==> src/rtl/alarm_sequencer.sv <==
// Alarm-clock buzzer sequencer: arms, rings on a fresh time==alarm match, handles snooze/stop.
// Optional day-of-week gating of the trigger is enabled by defining ALARM_DAYMASK_EN.
module alarm_sequencer #(
    parameter int RING_SEC   = 60,
    parameter int SNOOZE_SEC = 540,
    parameter int MAX_SNOOZE = 3,
    parameter int ND         = 7
) (
    input  logic          i_clk,
    input  logic          i_rst,
    input  logic          i_alarm_on,
    input  logic          i_match,
    input  logic [2:0]    i_tday,
    input  logic [ND-1:0] i_day_mask,
    input  logic          i_snooze_req,
    input  logic          i_stop_req,
    output logic          o_buzz,
    output logic [1:0]    o_state,
    output logic [1:0]    o_snooze_cnt,
    output logic [9:0]    o_timer
);
    // state   | meaning
    // IDLE    | alarm switched off
    // ARMED   | waiting for a fresh time==alarm match
    // RINGING | buzzer driven, ring timeout counting down
    // SNOOZE  | buzzer quiet, snooze interval counting down
    typedef enum logic [1:0] {
        S_IDLE    = 2'b00,
        S_ARMED   = 2'b01,
        S_RINGING = 2'b10,
        S_SNOOZE  = 2'b11
    } state_t;

    localparam logic [9:0] RING_LOAD   = 10'(RING_SEC - 1);
    localparam logic [9:0] SNOOZE_LOAD = 10'(SNOOZE_SEC - 1);
    localparam logic [1:0] CNT_MAX     = 2'(MAX_SNOOZE);

    state_t     r_state;
    logic [9:0] r_timer;
    logic [1:0] r_snooze_cnt;
    logic       r_match_d;
    logic       r_buzz;

    state_t     w_next_state;
    logic [9:0] w_next_timer;
    logic [1:0] w_next_cnt;
    logic       w_day_ok;
    logic       w_trig;

`ifdef ALARM_DAYMASK_EN
    // Out-of-range day numbers never allow a trigger.
    assign w_day_ok = (32'(i_tday) < ND) ? i_day_mask[i_tday] : 1'b0;
`else
    logic w_unused_day;
    assign w_unused_day = ^{i_tday, i_day_mask};
    assign w_day_ok     = 1'b1;
`endif

    assign w_trig = i_match & ~r_match_d & w_day_ok;

    always_comb begin
        w_next_state = r_state;
        w_next_timer = r_timer;
        w_next_cnt   = r_snooze_cnt;
        case (r_state)
            S_IDLE: begin
                if (i_alarm_on) w_next_state = S_ARMED;
            end
            S_ARMED: begin
                if (!i_alarm_on) begin
                    w_next_state = S_IDLE;
                    w_next_cnt   = '0;
                end else if (w_trig) begin
                    w_next_state = S_RINGING;
                    w_next_timer = RING_LOAD;
                    w_next_cnt   = '0;
                end
            end
            S_RINGING: begin
                if (!i_alarm_on) begin
                    w_next_state = S_IDLE;
                    w_next_timer = '0;
                    w_next_cnt   = '0;
                end else if (i_stop_req) begin
                    w_next_state = S_ARMED;
                    w_next_timer = '0;
                end else if (i_snooze_req && (r_snooze_cnt < CNT_MAX)) begin
                    w_next_state = S_SNOOZE;
                    w_next_timer = SNOOZE_LOAD;
                    w_next_cnt   = r_snooze_cnt + 2'd1;
                end else if (i_snooze_req || (r_timer == '0)) begin
                    // Snooze budget exhausted behaves as stop; timeout auto-silences.
                    w_next_state = S_ARMED;
                    w_next_timer = '0;
                end else begin
                    w_next_timer = r_timer - 10'd1;
                end
            end
            S_SNOOZE: begin
                if (!i_alarm_on) begin
                    w_next_state = S_IDLE;
                    w_next_timer = '0;
                    w_next_cnt   = '0;
                end else if (i_stop_req) begin
                    w_next_state = S_ARMED;
                    w_next_timer = '0;
                end else if (r_timer == '0) begin
                    w_next_state = S_RINGING;
                    w_next_timer = RING_LOAD;
                end else begin
                    w_next_timer = r_timer - 10'd1;
                end
            end
            default: begin
                w_next_state = S_IDLE;
                w_next_timer = '0;
                w_next_cnt   = '0;
            end
        endcase
    end

    always_ff @(posedge i_clk or negedge i_rst) begin
        if (!i_rst) begin
            r_state      <= S_IDLE;
            r_timer      <= '0;
            r_snooze_cnt <= '0;
            r_match_d    <= 1'b0;
            r_buzz       <= 1'b0;
        end else begin
            r_state      <= w_next_state;
            r_timer      <= w_next_timer;
            r_snooze_cnt <= w_next_cnt;
            r_match_d    <= i_match;
            r_buzz       <= (w_next_state == S_RINGING);
        end
    end

    assign o_buzz       = r_buzz;
    assign o_state      = r_state;
    assign o_snooze_cnt = r_snooze_cnt;
    assign o_timer      = r_timer;
endmodule
==> config.mk <==
export PLATFORM = ihp-sg13g2
export DESIGN_NAME = alarm_sequencer
export DESIGN_NICKNAME = d
export VERILOG_FILES = /design/src/rtl/alarm_sequencer.sv
export SDC_FILE = /design/constraint.sdc
export NUM_CORES = 1
export LEC_CHECK = 0
export BUFFER_PORTS_ARGS = -buffer_cell sg13g2_buf_2
export CORE_AREA = 24 24 87 90
export DETAILED_ROUTE_END_ITERATION = 10
export DIE_AREA = 0 0 111 114
export GPL_TIMING_DRIVEN = 1
export PLACE_DENSITY = 0.75
export SYNTH_ARGS = -nofsm -noshare
export SYNTH_HDL_FRONTEND = slang
export SYNTH_SLANG_ARGS = --single-unit
==> constraint.sdc <==
create_clock -name i_clk -period 0.88 [get_ports i_clk]
set_input_delay 0.088 -clock i_clk [delete_from_list [all_inputs] [get_ports i_clk]]
set_output_delay 0.088 -clock i_clk [all_outputs]
set_load 0.005 [all_outputs]
==> results of run 1 <==
[sequential cells by signal, summed over array words and instances (netlist names)]
register      count
r_match_d         1
o_snooze_cnt      2
o_timer          10
o_state           2
o_buzz            1
[power breakdown]
group	internal, mW	total, mW	switching [mW]
Combinational	0.248	0.503	0.255
Sequential	1.10	1.16	0.0611
Clock	0.151	0.338	0.187
Total	1.49	2.00	0.503
[routing by layer]
layer   vias to the layer above  share of wire  wire [um]  track usage
Metal5                        -              0          0            0
Metal4                        0          0.071        354            0
Metal3                       73           0.42       2070       0.0810
Metal2                      579           0.51       2560        0.163
Metal1                      646              -          -            -
[area by class of cell]
type	count	area, sq um	share of cell area
clock buffers	8	67.1	0.0251
inverters	12	65.3	0.0244
multi-input cells	93	989	0.370
flip-flops and latches	16	804	0.301
repair buffers	89	749	0.280
[timing repair]
| item | CTS | global route |
|---|---|---|
| setup endpoints to repair | 13 | 15 |
| resized for setup | 16 | 7 |
| pin swaps | 14 | 10 |
| setup buffers | 11 | 6 |
[cells in the final DEF (no fill, tap or decap)]
cell type and count:
dfrbpq_1 5, buf_1 57, or3_1 3, nor2b_1 2
a221oi_1 1, xnor2_1 1, nor2_2 3, nor3_2 3
nand3_1 10, dfrbpq_2 11, a21oi_2 3, a22oi_1 5
buf_4 2, nand2_2 1, and2_1 2, nor3_1 2
o21ai_1 15, or2_1 4, buf_8 2, inv_1 12
nor4_2 4, or4_1 1, nand4_1 3, a21o_1 1
or4_2 3, a21oi_1 6, nand2b_1 2, nor2_1 5
nand2_1 10, nor4_1 1, buf_2 36, nand3b_1 2
[cell families after synthesis]
logic type / after synthesis / synth area share
simple gates: 61 / 0.343
compound gates: 31 / 0.167
flops: 16 / 0.437
buf+inv: 14 / 0.0455
xor+xnor: 1 / 0.00809
[metrics by stage]
stage | cell area, sq um | power, mW | std cells | worst slack [ps]
4_1_cts | 2600 | 1.97 | 212 | -65.3
2_1_floorplan | 1810 | 1.33 | 123 | -24.9
6_report | 2670 | 2.00 | 218 | -60.9
3_5_place_dp | 2370 | 1.58 | 194 | -80.4
5_1_grt | 2670 | 2.11 | 218 | -136
3_3_place_gp | 2370 | 1.55 | 194 | -39.3
[worst max-delay path, stage by stage (launching register included)]
cell and delay, ps:
dfrbpq_2 210, buf_2 80, nor2b_1 40, nor3_2 130, buf_2 110, buf_8 80, nand3_1 100, o21ai_1 60
[worst paths after layout]
kind,slack (ps),end,cells after the start,startpoint
max in group asynchronous,520,o_state[0],2,i_rst
max,-60,o_timer[2],7,o_state[0]
min,60,o_timer[7],1,i_rst
min in group i_clk,70,r_match_d,2,i_match
max reg2reg,-60,o_timer[2],7,o_state[0]
min reg2reg,400,o_snooze_cnt[1],3,o_snooze_cnt[1]
[cell usage after synthesis, drive strengths merged]
cell    count  area, sq um
or3         3         38.1
nand2      11         79.8
nand3      10         90.7
nor4        5         76.2
nand4       3         32.7
a21o        1         12.7
nor2b       2         18.1
nand2b      2         18.1
nor2        8         58.1
a22oi       5         54.2
and2        2         18.1
o21ai      15          136
a221oi      1         14.5
buf         2         16.3
nand3b      2         25.4
xnor2       1         14.5
or4         4         63.5
dfrbpq     16          784
inv        12         65.3
nor3        5         59.9
or2         4         36.3
a21oi       9         81.6
==> summary.txt, run 1 <==
Status
  • Status: finished with violations
  • Failing checks: negative setup slack

STA
  • Slew Viols, Final: 0
  • Smallest hold slack: 59.3 ps
  • Setup WS post-layout: -60.9 ps
  • Finish-stage setup viols: 12
  • FMAX: around 1100 MHz
  • TNS Setup: -495 ps
  • Max-fanout violation count: 0
  • Final hold violations: 0
  • Worst slew pin tran: 234 ps
  • Crit share post-route: 1.07
  • Final min period: 941 ps
  • Clk_skew: 8.38 ps
  • Relative slew slack: 0.907
  • RSZ-0062 raised after global routing: yes

Layout
  • Layout cell share with drive strength beyond 1: 0.312
  • Final Util: 0.703
  • Ant. Diodes: 0
  • Fillers: ~190
  • Layout Nets: 233
  • Area delta synth->final: 49.0%

Synth
  • Mapped Area: 0.00179 sq mm
  • Sequential cell area fraction in the yosys report: 0.437
  • Yosys reg bits: 16
  • Synth unique cells: 26
  • Mapped Cells: approximately 120
  • Syn. warnings: 1
  • Avg Cell Area, Syn: 14.6 sq um
  • Syn_nets: 139

Critical path
  • Critical path startpoint category: register
  • CP arrival: roughly 1000 ps
  • Critical Path End Type: register
  • CP Data Required Time: about 950 ps
  • Kind of critical path: register to register
  • Critical path peak fanout: 7

Clock network
  • CTS tree: built
  • Num CTS Buffers: 5
  • Clock Tree Buf Depth: 2
  • Clk sink count: 16
  • Clk slew on worst S/H paths: 60 ps
  • Number of H-tree levels: 2
  • CTS hold repair buffers: 0
  • Clk Latency, worst-skew pair: 200 ps
  • Clock root cell: buf_2

Pwr
  • Power Dens Cells: around 750 mW/mm^2
  • Pleak: 87.3 nW
  • VDD IR max: 7.21 mV

Global route
  • Total gr overflow: 0
  • Global router's overall resource usage: 0.0581
  • Largest net degree at the start of global routing: 9
  • First-pass GRT wire length: 7970 um
  • Initial antenna violation count: 0
  • Vias in the first global route: ~1200

Floorplanning
  • Starting Density: 0.472
  • Chip Height: 114 um
  • # rows: 16
  • Full die area: approximately 0.013 sq mm
  • Die W: roughly 110 um
  • # IOs: 31
  • Tap cells: 0
  • Core area: ~0.0038 sq mm

Run
  • MaxCap Viol Count: 0

Routing
  • WL/cell: 22.8 um
  • DR vias: 1298
  • WL final: 4980 um
  • ANT nets after route: 0
  • DRC: 0
  • Via-per-instance ratio: 5.95
  • DR iter-0 viols: 178
  • DRT Pass-1 Iters: 4

Placed design
  • RD Place Congestion: about 0.52
  • Hpwl dp: 3730 um
  • I/O Buffers: 20

Hold path
  • Hold Path Class: input port to asynchronous set/reset pin
Note: power is estimated with default switching activity, not from simulation.
==> inputs of run 2 (changes only) <==
--- a/config.mk
+++ b/config.mk
@@ -11,6 +11,7 @@
 export DIE_AREA = 0 0 111 114
 export GPL_TIMING_DRIVEN = 1
 export PLACE_DENSITY = 0.75
+export SKIP_LAST_GASP = 1
 export SYNTH_ARGS = -nofsm -noshare
 export SYNTH_HDL_FRONTEND = slang
 export SYNTH_SLANG_ARGS = --single-unit
==> run 2 against run 1 <==
The flow still finishes with violations (negative setup slack). Critical path type unchanged. First-iteration DRC count decreased by 1.7%. Sequential power about the same. Largest power group unchanged. Cell count unchanged.
==> summary.txt, run 2 (synthesized netlist as in run 1, its figures left out) <==
Routing
  • WL final: 4990 um (+0.26%)
  • ANT nets after route: 0 (unchanged)
  • DR vias: 1312 (+1.1%)
  • WL Metal3: 2080 um (+0.68%)
  • DRT Pass-1 Iters: 4 (unchanged)
  • WL Metal2: 2580 um (+0.90%)
  • DRC: 0 (unchanged)
  • DR iter-0 viols: 175 (-1.7%)
  • Via-per-instance ratio: 6.02 (+1.1%)
  • DR WL Metal4: 330 um (-6.8%)
  • WL/cell: 22.9 um (+0.26%)
  • Max Used Layer: Metal4

Placed design
  • Placed Area: 0.00237 sq mm (unchanged)
  • RD Place Congestion: 0.521 (unchanged)
  • Hpwl dp: 3730 um (unchanged)
  • I/O Buffers: 20 (unchanged)

STA
  • Final hold violations: 0 (unchanged)
  • Finish-stage setup viols: 12 (unchanged)
  • Setup WS post-layout: -61.2 ps (-0.271 ps)
  • FMAX: 1060 MHz (about the same)
  • Max-fanout violation count: 0 (unchanged)
  • Clk_skew: 8.36 ps (-0.0221 ps)
  • TNS Setup: -513 ps (-18.1 ps)
  • Crit share post-route: 1.07 (about the same)
  • Relative slew slack: 0.907 (about the same)
  • Slew Viols, Final: 0 (unchanged)
  • Worst slew pin tran: 234 ps (+0.511 ps)
  • Smallest hold slack: 56.9 ps (-2.45 ps)
  • RSZ-0062 raised after global routing: yes
  • Final min period: 941 ps (+0.271 ps)

Floorplanning
  • Starting Density: 0.472 (unchanged)
  • Full die area: 0.0127 sq mm (unchanged)
  • # rows: 16 (unchanged)
  • Die W: 111 um (unchanged)
  • Tap cells: 0 (unchanged)
  • Core area: 0.00380 sq mm (unchanged)
  • Chip Height: 114 um (unchanged)
  • # IOs: 31 (unchanged)

Critical path
  • Critical R2R Launch: o_state[0]
  • Critical path peak fanout: 7 (unchanged)
  • Reg-to-reg endpoint: o_timer[2]
  • CP arrival: 1020 ps (about the same)
  • Critical path startpoint category: register
  • Worst r2r path cells: 7 (unchanged)
  • CP Data Required Time: 960 ps (about the same)
  • Kind of critical path: register to register
  • R2R Setup Slk: -60 ps (about the same)
  • Critical Path End Type: register

Global route
  • Initial antenna violation count: 0 (unchanged)
  • Global router's overall resource usage: 0.0581 (unchanged)
  • First-pass GRT wire length: 7970 um (unchanged)
  • Largest net degree at the start of global routing: 9 (unchanged)
  • Total gr overflow: 0 (unchanged)
  • Vias in the first global route: 1234 (unchanged)

Status
  • Status: finished with violations
  • Failing checks: negative setup slack

Pwr
  • Power Dens Cells: 749 mW/mm^2 (+0.24%)
  • NetSw: 506 uW (+0.58%)
  • Total Power: 2.00 mW (+0.10%)
  • Clock share of power: 0.170 (about the same)
  • Sequential Power Share: 0.578 (about the same)
  • Sw frac: 0.253 (+0.00120)
  • Int Power: 1.49 mW (about the same)
  • Pleak: 87.5 nW (+0.27%)
  • VDD IR max: 7.23 mV (+0.22%)
  • Gate power share: 0.252 (about the same)

Clock network
  • Clk slew on worst S/H paths: 60 ps (about the same)
  • Clk sink count: 16 (unchanged)
  • Number of H-tree levels: 2 (unchanged)
  • Num CTS Buffers: 5 (unchanged)
  • Clock Tree Buf Depth: 2 (unchanged)
  • Clock root cell: buf_2
  • CTS tree: built
  • CTS hold repair buffers: 0 (unchanged)
  • Clk Latency, worst-skew pair: 200 ps (about the same)

Layout
  • Commonest non-fill, non-tap cell in the layout: buf_1
  • Fin area: 0.00267 sq mm (-0.14%)
  • Layout Nets: 233 (unchanged)
  • Fillers: 192 (unchanged)
  • Layout cell share with drive strength beyond 1: 0.303 (-0.00917)
  • Max FFs per register: 10 (unchanged)
  • Area delta synth->final: 48.8%
  • Most frequent cells in the layout: 58 x buf_1, 35 x buf_2, 15 x o21ai_1
  • Ant. Diodes: 0 (unchanged)

Hold path
  • Hold Path Class: input port to asynchronous set/reset pin

Run
  • MaxCap Viol Count: 0 (unchanged)
## run 2: changes by cell type in the layout (fill, tap and decap cells not counted)
cell      delta
dfrbpq_1     +1
dfrbpq_2     -1
buf_2        -1
buf_1        +1
## run 2: power groups by stage
| stage | Clock (mW) | Combinational [mW] | Sequential [mW] |
|---|---|---|---|
| global placement | 0 | 0.393 | 1.16 |
| global route | 0.386 | 0.562 | 1.16 |
| CTS | 0.343 | 0.472 | 1.15 |
| detailed placement | 0 | 0.414 | 1.16 |
| finish | 0.339 | 0.504 | 1.16 |
| floorplan | 0 | 0.152 | 1.18 |
## run 2: how the worst max path moves through the flow
stage | from | end | slack [ps] | cells past startpoint
final | o_state[0] | o_timer[2] | -60 | 7
after global routing | o_state[0] | o_timer[4] | -140 | 5
after detailed placement | o_state[0] | o_timer[4] | -80 | 5
after global placement | o_state[0] | o_timer[4] | -40 | 5
after CTS | o_state[0] | o_timer[4] | -70 | 5
after floorplan | o_timer[4] | o_buzz | -20 | 4
## run 2: area by class of cell
type | instances | area, sq um | share of cell area
Sequential cell | 16 | 802 | 0.300
Timing Repair Buffer | 89 | 748 | 0.280
Multi-Input combinational cell | 93 | 989 | 0.370
Inverter | 12 | 65.3 | 0.0245
Clock buffer | 8 | 67.1 | 0.0251
## run 2: repair_timing
action,in CTS,in global routing
endpoints found under the hold margin,0,0
endpoints found under the setup margin,13,15
cloned,0,0
pin swaps,14,10
gates resized for setup,15,6
setup buffers,11,6
## run 2: worst max-delay path: stages (launching register included)
cell	delay (ps)
dfrbpq_2	210
buf_2	80
nor2b_1	40
nor3_2	130
buf_2	110
buf_8	80
nand3_1	100
o21ai_1	60
## run 2: per-stage QoR
stage,utilization,setup WS [ps],std cells
after floorplan,-,-24.9,123
after global placement,0.624,-39.3,194
after detailed placement,0.624,-80.4,194
after CTS,0.684,-65.3,212
after global routing,0.702,-135,218
final,0.702,-61.2,218
## run 2: routing by layer
layer,GRT usage,vias up
Metal2,0.163,591
Metal3,0.0810,76
Metal5,0,-
Metal1,-,645
Metal4,0,0
==> inputs of run 3 (changes only) <==
==> constraint.sdc (replaced) <==
create_clock -name i_clk -period 0.8 [get_ports i_clk]
set_input_delay 0.08 -clock i_clk [delete_from_list [all_inputs] [get_ports i_clk]]
set_output_delay 0.08 -clock i_clk [all_outputs]
set_load 0.005 [all_outputs]
==> run 3 against run 2 <==
The run still ends with negative setup slack unresolved. Via count decreased by 4.7%. Maximum frequency down 2.8%. Design area decreased by 1.2%. First-iteration DRC count is 45% lower. Global-route usage down 0.62 points. Largest power group unchanged.
==> summary.txt, run 3 (synthesized netlist as in run 1, its figures left out) <==
Placed design
  • Hpwl dp: 3410 um (-8.5%)
  • Dpl ws: -113 ps (-32.7 ps)
  • Dpl cells: 190 (-2.1%)
  • I/O Buffers: 20 (unchanged)
  • RD Place Congestion: 0.482 (-7.5%)

Critical path
  • Kind of critical path: register to register
  • R2R Setup Slk: -170 ps (-110 ps)
  • Reg-to-reg endpoint: o_timer[0]
  • CP Cell Sequence: buf_2 > nor2b_2 > nor3_2 > buf_8 > nand3_1 > o21ai_1
  • Critical path startpoint category: register
  • Slowest stage delay, CP: 210 ps (about the same)
  • Worst r2r path cells: 6 (-1)
  • Critical Path End Type: register
  • Critical R2R Launch: o_state[0]
  • Critical path peak fanout: 7 (unchanged)
  • CP arrival: 1020 ps (about the same)
  • Crit-path slowest cell: dfrbpq_2
  • CP Data Required Time: 850 ps (-110 ps)

Pwr
  • Total Power: 2.16 mW (+8.2%)
  • Sequential Power Share: 0.584 (+0.006)
  • Int Power: 1.63 mW (+9.1%)
  • Sw frac: 0.246 (-0.00670)
  • Clock share of power: 0.169 (about the same)
  • VDD IR max: 6.03 mV (-16%)
  • Power Dens Cells: 819 mW/mm^2 (+9.4%)
  • Gate power share: 0.248 (-0.004)
  • NetSw: 533 uW (+5.3%)
  • Pleak: 92.7 nW (+5.9%)

STA
  • Max-fanout violation count: 0 (unchanged)
  • Setup WS post-layout: -169 ps (-107 ps)
  • Slew Viols, Final: 0 (unchanged)
  • RSZ-0062 raised after global routing: yes
  • Smallest hold slack: 54.3 ps (-2.58 ps)
  • TNS Setup: -1970 ps (-1450 ps)
  • Relative slew slack: 0.914 (+0.00702)
  • FMAX: 1030 MHz (-2.8%)
  • Final min period: 969 ps (+27.3 ps)
  • Crit share post-route: 1.21 (+0.141)
  • Clk_skew: 9.45 ps (+1.09 ps)
  • Worst slew pin tran: 217 ps (-17.6 ps)
  • Final hold violations: 0 (unchanged)
  • Finish-stage setup viols: 15 (+3)

Layout
  • Commonest non-fill, non-tap cell in the layout: buf_2
  • Post-Layout Cell Count: 203 (-6.9%)
  • Layout cell share with drive strength beyond 1: 0.365 (+0.0618)
  • Most frequent cells in the layout: 38 x buf_2, 37 x buf_1, 15 x o21ai_1
  • Layout Nets: 218 (-6.4%)
  • Ant. Diodes: 0 (unchanged)
  • Area delta synth->final: 47.1%
  • Max FFs per register: 10 (unchanged)

Routing
  • DRT Pass-1 Iters: 4 (unchanged)
  • WL/cell: 23.7 um (+3.6%)
  • ANT nets after route: 0 (unchanged)
  • WL Metal2: 2540 um (-1.6%)
  • DR vias: 1250 (-4.7%)
  • Via-per-instance ratio: 6.16 (+2.3%)
  • WL final: 4810 um (-3.6%)
  • DR iter-0 viols: 96 (-45%)
  • DRC: 0 (unchanged)
  • WL Metal3: 1860 um (-11%)
  • DR WL Metal4: 412 um (+25%)

Floorplanning
  • Core area: 0.00380 sq mm (unchanged)
  • # rows: 16 (unchanged)
  • Die W: 111 um (unchanged)
  • Starting Density: 0.472 (unchanged)
  • Full die area: 0.0127 sq mm (unchanged)
  • # IOs: 31 (unchanged)
  • Chip Height: 114 um (unchanged)
  • Tap cells: 0 (unchanged)

Global route
  • Global router's overall resource usage: 0.0519 (-0.00616)
  • Initial antenna violation count: 0 (unchanged)
  • Vias in the first global route: 1142 (-7.5%)
  • Largest net degree at the start of global routing: 9 (unchanged)
  • First-pass GRT wire length: 7140 um (-10%)
  • Total gr overflow: 0 (unchanged)

Clock network
  • Number of H-tree levels: 2 (unchanged)
  • Num CTS Buffers: 5 (unchanged)
  • Clock root cell: buf_2
  • Clock Tree Buf Depth: 2 (unchanged)
  • Clk Latency, worst-skew pair: 190 ps (about the same)
  • Clk sink count: 16 (unchanged)
  • Clk slew on worst S/H paths: 60 ps (about the same)
  • CTS tree: built

Run
  • MaxCap Viol Count: 0 (unchanged)

Hold path
  • Hold Path Class: input port to asynchronous set/reset pin

Status
  • Status: finished with violations
  • Failing checks: negative setup slack
run 3: changes by cell type in the layout (fill, tap and decap cells not counted), sizes merged:
cell / delta
dlygate4sd3: +1
buf: -16
run 3: layer usage:
layer,part of all wire,GRT usage,vias up
Metal1,-,-,617
Metal2,0.53,0.146,562
Metal3,0.39,0.0722,71
Metal4,0.086,0,0
Metal5,0,0,-
run 3: final cells by class:
type,instances,area (sq um)
Sequential cell,16,798
Clock buffer,8,67.1
Inverter,12,70.8
Timing Repair Buffer,74,704
Multi-Input combinational cell,93,1000
Fill cell,177,1160
run 3: worst max-delay path by stage:
stage,from,end,cells past startpoint,slack [ps]
6_report,o_state[0],o_timer[0],6,-170
5_1_grt,o_state[0],o_timer[2],6,-250
4_1_cts,o_state[0],o_timer[0],6,-150
3_5_place_dp,o_state[0],o_timer[6],6,-110
3_3_place_gp,o_state[0],o_timer[0],5,-90
2_1_floorplan,o_timer[4],o_buzz,4,-100
run 3: metrics by stage:
step,area (sq um),utilization
after floorplan,1820,-
after global placement,2370,0.624
after detailed placement,2370,0.624
after CTS,2510,0.659
after global routing,2640,0.694
final,2640,0.694
run 3: power by group through the flow:
stage	combinational [mW]	clock, mW	sequential (mW)
5_1_grt	0.587	0.418	1.27
3_5_place_dp	0.470	0	1.28
4_1_cts	0.492	0.370	1.26
3_3_place_gp	0.458	0	1.27
2_1_floorplan	0.169	0	1.30
6_report	0.535	0.365	1.26
run 3: what timing repair did:
item	in CTS	in global routing
endpoints found under the hold margin	1	0
pin swaps	11	13
hold buffers	1	0
resized for setup	10	21
endpoints found under the setup margin	15	16
cloned	0	0
setup buffers	2	3
run 3: worst max-delay path, delay by kind of cell, from the launching register on:
kind,cells,cell delay [ps]
buf+inv,2,230
flops,1,210
compound gates,1,70
simple gates,3,310
